### src/rtl/muldiv_sequencer_if.sv
// Request/response bundle between the execute stage and the iterative RV M-extension unit.
interface muldiv_sequencer_if #(parameter int XLEN = 64);
    logic            in_valid;
    logic            in_ready;
    logic [2:0]      funct3;
    logic [XLEN-1:0] op_a;
    logic [XLEN-1:0] op_b;
    logic            kill;
    logic            out_valid;
    logic            out_ready;
    logic [XLEN-1:0] result;
    logic            busy;

    modport master (output in_valid, funct3, op_a, op_b, kill, out_ready,
                    input  in_ready, out_valid, result, busy);
    modport slave  (input  in_valid, funct3, op_a, op_b, kill, out_ready,
                    output in_ready, out_valid, result, busy);
endinterface

### src/rtl/muldiv_sequencer.sv
// Iterative radix-2 MUL/MULH/MULHSU/MULHU/DIV/DIVU/REM/REMU unit, one step per clock.
// Define MULDIV_EARLY_OUT_EN to finish divide-by-zero, signed overflow and zero-operand multiplies in one iteration.
module muldiv_sequencer #(
    parameter int XLEN = 64
) (
    input  logic              clk,
    input  logic              reset,
    muldiv_sequencer_if.slave bus
);
    localparam int CNT_W = $clog2(XLEN) + 1;
    localparam logic [XLEN-1:0] MOST_NEG = {1'b1, {(XLEN-1){1'b0}}};

    typedef enum logic [1:0] {IDLE, RUN, DONE} state_t;

    state_t            state_q, state_d;
    logic [2:0]        funct3_q, funct3_d;
    logic [XLEN-1:0]   a_q, a_d;
    logic [XLEN-1:0]   b_q, b_d;
    logic              sign_a_q, sign_a_d;
    logic              sign_b_q, sign_b_d;
    logic              div_zero_q, div_zero_d;
    logic              ovf_q, ovf_d;
    logic              mul_zero_q, mul_zero_d;
    logic              early_q, early_d;
    logic [CNT_W-1:0]  cnt_q, cnt_d;
    logic [2*XLEN-1:0] acc_q, acc_d;
    logic [XLEN-1:0]   result_q, result_d;
    logic              out_valid_q, out_valid_d;
    logic              in_ready_q, in_ready_d;
    logic              busy_q, busy_d;

    logic              signed_a_in, signed_b_in;
    logic              neg_a_in, neg_b_in;
    logic [XLEN-1:0]   mag_a_in, mag_b_in;
    logic              div_zero_in, ovf_in, mul_zero_in;
    logic [XLEN:0]     mul_sum;
    logic [XLEN:0]     div_shift, div_diff;
    logic [2*XLEN-1:0] mul_next, div_next, step_next, prod_fix;
    logic [XLEN-1:0]   quo_fix, rem_fix, orig_a, final_val;
    logic              done_iter;

    // Operand capture: magnitudes plus sign flags, MULHSU keeps op_b unsigned
    always_comb begin
        signed_a_in = (bus.funct3 == 3'b000) || (bus.funct3 == 3'b001) || (bus.funct3 == 3'b010) ||
                      (bus.funct3 == 3'b100) || (bus.funct3 == 3'b110);
        signed_b_in = (bus.funct3 == 3'b000) || (bus.funct3 == 3'b001) ||
                      (bus.funct3 == 3'b100) || (bus.funct3 == 3'b110);
        neg_a_in    = signed_a_in && bus.op_a[XLEN-1];
        neg_b_in    = signed_b_in && bus.op_b[XLEN-1];
        mag_a_in    = neg_a_in ? -bus.op_a : bus.op_a;
        mag_b_in    = neg_b_in ? -bus.op_b : bus.op_b;
        div_zero_in = bus.funct3[2] && (bus.op_b == '0);
        ovf_in      = ((bus.funct3 == 3'b100) || (bus.funct3 == 3'b110)) &&
                      (bus.op_a == MOST_NEG) && (bus.op_b == '1);
        mul_zero_in = !bus.funct3[2] && ((bus.op_a == '0) || (bus.op_b == '0));
    end

    // One iteration: multiply shifts right and adds, divide shifts left and restores
    always_comb begin
        mul_sum   = {1'b0, acc_q[2*XLEN-1:XLEN]} + (acc_q[0] ? {1'b0, a_q} : '0);
        mul_next  = {mul_sum, acc_q[XLEN-1:1]};
        div_shift = {acc_q[2*XLEN-1:XLEN], acc_q[XLEN-1]};
        div_diff  = div_shift - {1'b0, b_q};
        div_next  = div_diff[XLEN] ? {div_shift[XLEN-1:0], acc_q[XLEN-2:0], 1'b0}
                                   : {div_diff[XLEN-1:0],  acc_q[XLEN-2:0], 1'b1};
        step_next = funct3_q[2] ? div_next : mul_next;
        done_iter = (cnt_q == CNT_W'(XLEN - 1)) || early_q;
    end

    always_comb begin
        prod_fix  = (sign_a_q ^ sign_b_q) ? -step_next : step_next;
        quo_fix   = (sign_a_q ^ sign_b_q) ? -step_next[XLEN-1:0] : step_next[XLEN-1:0];
        rem_fix   = sign_a_q ? -step_next[2*XLEN-1:XLEN] : step_next[2*XLEN-1:XLEN];
        orig_a    = sign_a_q ? -a_q : a_q;
        final_val = '0;
        case (funct3_q)
            3'b000:                 final_val = prod_fix[XLEN-1:0];
            3'b001, 3'b010, 3'b011: final_val = prod_fix[2*XLEN-1:XLEN];
            3'b100, 3'b101:         final_val = quo_fix;
            default:                final_val = rem_fix;
        endcase
        if (mul_zero_q) begin
            final_val = '0;
        end else if (div_zero_q) begin
            final_val = funct3_q[1] ? orig_a : '1;
        end else if (ovf_q) begin
            final_val = funct3_q[1] ? '0 : MOST_NEG;
        end
    end

    // Sequencer: IDLE accepts, RUN iterates, DONE holds the result; kill wins over everything
    always_comb begin
        state_d     = state_q;
        funct3_d    = funct3_q;
        a_d         = a_q;
        b_d         = b_q;
        sign_a_d    = sign_a_q;
        sign_b_d    = sign_b_q;
        div_zero_d  = div_zero_q;
        ovf_d       = ovf_q;
        mul_zero_d  = mul_zero_q;
        early_d     = early_q;
        cnt_d       = cnt_q;
        acc_d       = acc_q;
        result_d    = result_q;
        out_valid_d = out_valid_q;
        in_ready_d  = in_ready_q;
        busy_d      = busy_q;
        case (state_q)
            IDLE: begin
                if (bus.in_valid && in_ready_q && !bus.kill) begin
                    state_d    = RUN;
                    funct3_d   = bus.funct3;
                    a_d        = mag_a_in;
                    b_d        = mag_b_in;
                    sign_a_d   = neg_a_in;
                    sign_b_d   = neg_b_in;
                    div_zero_d = div_zero_in;
                    ovf_d      = ovf_in;
                    mul_zero_d = mul_zero_in;
`ifdef MULDIV_EARLY_OUT_EN
                    early_d    = div_zero_in || ovf_in || mul_zero_in;
`else
                    early_d    = 1'b0;
`endif
                    cnt_d      = '0;
                    acc_d      = {{XLEN{1'b0}}, (bus.funct3[2] ? mag_a_in : mag_b_in)};
                    in_ready_d = 1'b0;
                    busy_d     = 1'b1;
                end
            end
            RUN: begin
                if (bus.kill) begin
                    state_d     = IDLE;
                    out_valid_d = 1'b0;
                    in_ready_d  = 1'b1;
                    busy_d      = 1'b0;
                end else begin
                    acc_d = step_next;
                    cnt_d = cnt_q + 1'b1;
                    if (done_iter) begin
                        state_d     = DONE;
                        result_d    = final_val;
                        out_valid_d = 1'b1;
                    end
                end
            end
            DONE: begin
                if (bus.kill || bus.out_ready) begin
                    state_d     = IDLE;
                    out_valid_d = 1'b0;
                    in_ready_d  = 1'b1;
                    busy_d      = 1'b0;
                end
            end
            default: begin
                state_d     = IDLE;
                out_valid_d = 1'b0;
                in_ready_d  = 1'b1;
                busy_d      = 1'b0;
            end
        endcase
    end

    always_ff @(posedge clk) begin
        if (reset) begin
            state_q     <= IDLE;
            funct3_q    <= '0;
            a_q         <= '0;
            b_q         <= '0;
            sign_a_q    <= 1'b0;
            sign_b_q    <= 1'b0;
            div_zero_q  <= 1'b0;
            ovf_q       <= 1'b0;
            mul_zero_q  <= 1'b0;
            early_q     <= 1'b0;
            cnt_q       <= '0;
            acc_q       <= '0;
            result_q    <= '0;
            out_valid_q <= 1'b0;
            in_ready_q  <= 1'b1;
            busy_q      <= 1'b0;
        end else begin
            state_q     <= state_d;
            funct3_q    <= funct3_d;
            a_q         <= a_d;
            b_q         <= b_d;
            sign_a_q    <= sign_a_d;
            sign_b_q    <= sign_b_d;
            div_zero_q  <= div_zero_d;
            ovf_q       <= ovf_d;
            mul_zero_q  <= mul_zero_d;
            early_q     <= early_d;
            cnt_q       <= cnt_d;
            acc_q       <= acc_d;
            result_q    <= result_d;
            out_valid_q <= out_valid_d;
            in_ready_q  <= in_ready_d;
            busy_q      <= busy_d;
        end
    end

    assign bus.in_ready  = in_ready_q;
    assign bus.out_valid = out_valid_q;
    assign bus.result    = result_q;
    assign bus.busy      = busy_q;
endmodule

### src/flat_wrapper.sv
// flat-port wrapper written by rule: the top's interface ports become plain ports
module muldiv_sequencer_flat 
#(
    parameter int XLEN = 64
)
  (clk, reset, bus_in_valid, bus_funct3, bus_op_a, bus_op_b, bus_kill, bus_out_ready, bus_in_ready, bus_out_valid, bus_result, bus_busy);
  muldiv_sequencer_if #(.XLEN(XLEN)) bus_i ();
  input  logic clk;
  input  logic reset;
  input wire logic [$bits(bus_i.in_valid)-1:0] bus_in_valid;
  input wire logic [$bits(bus_i.funct3)-1:0] bus_funct3;
  input wire logic [$bits(bus_i.op_a)-1:0] bus_op_a;
  input wire logic [$bits(bus_i.op_b)-1:0] bus_op_b;
  input wire logic [$bits(bus_i.kill)-1:0] bus_kill;
  input wire logic [$bits(bus_i.out_ready)-1:0] bus_out_ready;
  output wire logic [$bits(bus_i.in_ready)-1:0] bus_in_ready;
  output wire logic [$bits(bus_i.out_valid)-1:0] bus_out_valid;
  output wire logic [$bits(bus_i.result)-1:0] bus_result;
  output wire logic [$bits(bus_i.busy)-1:0] bus_busy;
  assign bus_i.in_valid = bus_in_valid;
  assign bus_i.funct3 = bus_funct3;
  assign bus_i.op_a = bus_op_a;
  assign bus_i.op_b = bus_op_b;
  assign bus_i.kill = bus_kill;
  assign bus_i.out_ready = bus_out_ready;
  assign bus_in_ready = bus_i.in_ready;
  assign bus_out_valid = bus_i.out_valid;
  assign bus_result = bus_i.result;
  assign bus_busy = bus_i.busy;
  muldiv_sequencer #(.XLEN(XLEN)) u_core (.clk(clk), .reset(reset), .bus(bus_i));
endmodule
### config.mk
export PLATFORM = ihp-sg13g2
export DESIGN_NAME = muldiv_sequencer_flat
export DESIGN_NICKNAME = d
export VERILOG_FILES = /design/src/rtl/muldiv_sequencer_if.sv /design/src/rtl/muldiv_sequencer.sv /design/src/flat_wrapper.sv
export SDC_FILE = /design/constraint.sdc
export NUM_CORES = 2
export LEC_CHECK = 0
export BUFFER_PORTS_ARGS = -buffer_cell sg13g2_buf_4
export CAP_MARGIN = 30
export CORE_MARGIN = 35
export CORE_UTILIZATION = 60
export CTS_CLUSTER_DIAMETER = 40
export CTS_CLUSTER_SIZE = 5
export DETAILED_ROUTE_END_ITERATION = 16
export GPL_ROUTABILITY_DRIVEN = 1
export PLACE_DENSITY = 0.87
export SYNTH_ARGS = -nofsm -noshare
export SYNTH_HDL_FRONTEND = slang
export SYNTH_SLANG_ARGS = --single-unit
export TNS_END_PERCENT = 50
### constraint.sdc
create_clock -name clk -period 8.2 [get_ports clk]
set_input_delay 0.41 -clock clk [delete_from_list [all_inputs] [get_ports clk]]
set_output_delay 0.41 -clock clk [all_outputs]
set_load 0.05 [all_outputs]
==> results.cfg <==
[clock_tree]
clkTransAtPathRegs_ns = 0.02
postCtsSetupRepairBufs = 0
cts_buffers = 108
htree_num_levels = 4
clk_latency_ns = 0.35
cts_buffer_depth = 3
clock-sinks = 340
cts_resized = 0
clock-root-buffer = buf_16
hold_buffers = 0
cts_tree = done

[floorplanning]
die_area_mm2 = 0.181
initial_core_util_pct = 60.7
die_h_um = 425
rows = 93
io_pins = 203
core_area_mm2 = 0.125
n_tap_cell = 0
die_x_um = 425

[detailed_routing]
wl_metal3_mm = 107
wirelength_mm = 242
final_antenna_net_count = 0
drtIter0Drc = 6592
drt-metal2-wl_mm = 92.2
vias_per_cell = 7.48
drc = 0
metal4WireLength_mm = 36.5
dr.pass1.iters = 6
routedWlPerCell_um = 35.5
vias = 51093

[sta]
maxSlewViolCount = 0
final-hold-violation-count = 0
relSlewSlack_pct = 62.4
finalSetupTns_ns = 0
grt_setup_unrepaired = false
fmax_ghz = 0.161
setup_viol = 0
finClkSkew_ns = 0.0113
tightest_slew_ns = 0.943
setup_ws_ns = 2.00
finalCritPeriodShare_pct = 75.7
layout_min_cycle_time_ns = 6.20
drv_fanout = 1

[power]
vdd_ir_drop_max_mv = 3.56
leakage_nw = 3120
p_per_area_mw_per_mm2 = 79.4

[grt]
overflow = 0
grt_use_total_pct = 16.6
grt_first_pass_wirelength_mm = 349
grt_antenna_before_repair = 0
first_global_vias = 45296
grt_max_degree = 17

[synthesis]
synth_top_area_share_pct = 22.0
synth_common_cells = 821 x nor2_1, 594 x buf_1, 583 x a21oi_1
synth_area_mm2 = 0.0757
yosys.cell_types.count = 38
ys_top_cells_by_area = dfrbpq_1 22%, nor2_1 7.9%, a21oi_1 7.0%
synth_flop_cell = dfrbpq_1
postSynthAreaPerCell_um2 = 11.8
yosysSeqAreaShare_pct = 22.0
synth.most_common_cell = nor2_1
synth_top_area_cell = dfrbpq_1
synthCells = 6438
ys.warnings.count = 1
ys_seq_elements = 340

[final_layout]
layout-drive-gt1-share_pct = 5.74
final_area_mm2 = 0.0831
fin_nets = 6911
final_core_util_pct = 66.6
syn_to_final_growth_pct = 9.77
num_antenna_cells = 0

[worst_setup_path]
regToRegEndpoint = u_core.bus.result[62]$_SDFFE_PP0P_
worstSetupPathType = reg -> reg
cp_max_fo = 8
crit_path_top_delay_cell = a221oi_1
r2r_setup_slack_ns = 2.00
worstRegToRegCells = 26
cp_data_arrival_time_ns = 6.42
cpMostUsedCell = buf_1
cp_data_required_time_ns = 8.42
start_kind = flop
startpoint = u_core.acc_q[64]$_SDFFE_PP0P_
r2r_start = u_core.acc_q[64]$_SDFFE_PP0P_
critPathCapture = u_core.bus.result[62]$_SDFFE_PP0P_
cp-end-kind = flop
slowest_delay_ns = 0.74

[run_status]
violations = fanout limit
status = complete, but fails checks

[place]
place_area_mm2 = 0.0775
dpl_worst_slack_ns = 2.24
io_buffers = 202
place.gp.congestion = 0.676
dp_hpwl_mm = 197

[job]
maxCapViolCount = 0

[hold_path]
hp-class = in -> reg
critical path, delay by kind of cell, from the launching register on:
family                 cells  cell delay [ns]
AND/OR/NAND/NOR            7             1.26
flip-flops                 1             0.19
AO/OA/AOI/OAI             10             2.45
multiplexers               1             0.20
buffers and inverters      6             1.30
XOR/XNOR                   2             0.66
layer usage:
metal	vias to the layer above	share of wire, %	GRT usage (%)
Metal1	22488	-	-
Metal2	23001	38	36.3
Metal3	5115	44	26.7
Metal4	489	15	3.28
Metal5	-	2.9	1.05
cells in the final DEF, fill, tap and decap left out, types with 4 or more instances in the layout:
cell      netlist  final
nand3b_1       39     39
or2_1          84     84
or4_1          35     35
nor2b_2         7      7
nand2b_1      140    140
nor4_1         69     69
buf_16          2    113
and4_1         38     38
tiehi           1    340
nor2_2          4      4
a21oi_1       583    583
or3_1          49     49
nor2b_1       184    184
o21ai_1       547    547
nor3_1        205    205
nor4_2         23     23
a221oi_1      161    161
xnor2_1       340    340
and2_1        116    116
nor3_2          8      8
inv_1         205    225
inv_2           0     20
nand2_1       556    556
nor2_1        821    821
a22oi_1       220    220
dfrbpq_1      340    340
buf_4          70    202
buf_8          21      9
buf_1         594    580
nand4_1       103    103
a21o_1         91     91
nand3_1       182    182
and3_1         59     59
mux2_1        118    118
xor2_1        210    210
flip-flops by register name (all words and copies together) (netlist names):
signal / count
u_core.mul_zero_q: 1
u_core.div_zero_q: 1
u_core.funct3_q: 3
u_core.b_q: 64
u_core.sign_b_q: 1
u_core.cnt_q: 7
u_core.bus.out_valid: 1
u_core.acc_q: 128
u_core.sign_a_q: 1
u_core.a_q: 64
u_core.bus.in_ready: 1
u_core.ovf_q: 1
u_core.bus.busy: 1
u_core.state_q: 2
u_core.bus.result: 64
area by class of cell:
| class | count | area [um2] |
|---|---|---|
| Inverter | 205 | 1120 |
| Clock buffer | 122 | 5340 |
| Tie cell | 340 | 2470 |
| Multi-Input combinational cell | 4998 | 50200 |
| Clock inverter | 40 | 254 |
| Sequential cell | 340 | 16700 |
| Timing Repair Buffer | 782 | 7140 |
| Fill cell | 6217 | 41700 |
power by group:
part	switching [mW]	internal, mW
Combinational	0.870	0.429
Sequential	0.0712	2.33
Clock	0.806	2.09
per-stage QoR:
step	power, mW	hold slack (ns)	std cells
2_1_floorplan	3.30	0.286	6777
3_3_place_gp	3.59	0.279	6665
3_5_place_dp	3.62	0.288	6665
4_1_cts	6.50	0.108	6827
5_1_grt	6.72	0.113	6827
6_report	6.60	0.216	6827
logic make-up after synthesis:
kind of cell              Yosys count  share of synthesized area (%)
AOI/OAI and AO/OA                1603                           21.3
xor gates and xnor gates          550                           10.5
buffers and inverters            1099                           11.8
DFF                               340                           22.0
muxes                             118                           2.83
other                               1                        0.00958
and+or+nand+nor                  2727                           31.5
worst min path at each step:
stage,start,endpoint,slack (ns),cells past startpoint
3_5_place_dp,u_core.bus.result[3]$_SDFFE_PP0P_,u_core.bus.result[3]$_SDFFE_PP0P_,0.29,2
6_report,reset,u_core.bus.result[3]$_SDFFE_PP0P_,0.22,2
2_1_floorplan,u_core.cnt_q[6]$_SDFFE_PP0P_,u_core.cnt_q[6]$_SDFFE_PP0P_,0.29,2
3_3_place_gp,u_core.bus.result[5]$_SDFFE_PP0P_,u_core.bus.result[5]$_SDFFE_PP0P_,0.28,2
4_1_cts,reset,u_core.bus.result[3]$_SDFFE_PP0P_,0.11,2
5_1_grt,reset,u_core.bus.result[3]$_SDFFE_PP0P_,0.11,2
Power figures use the tool's default switching activity.
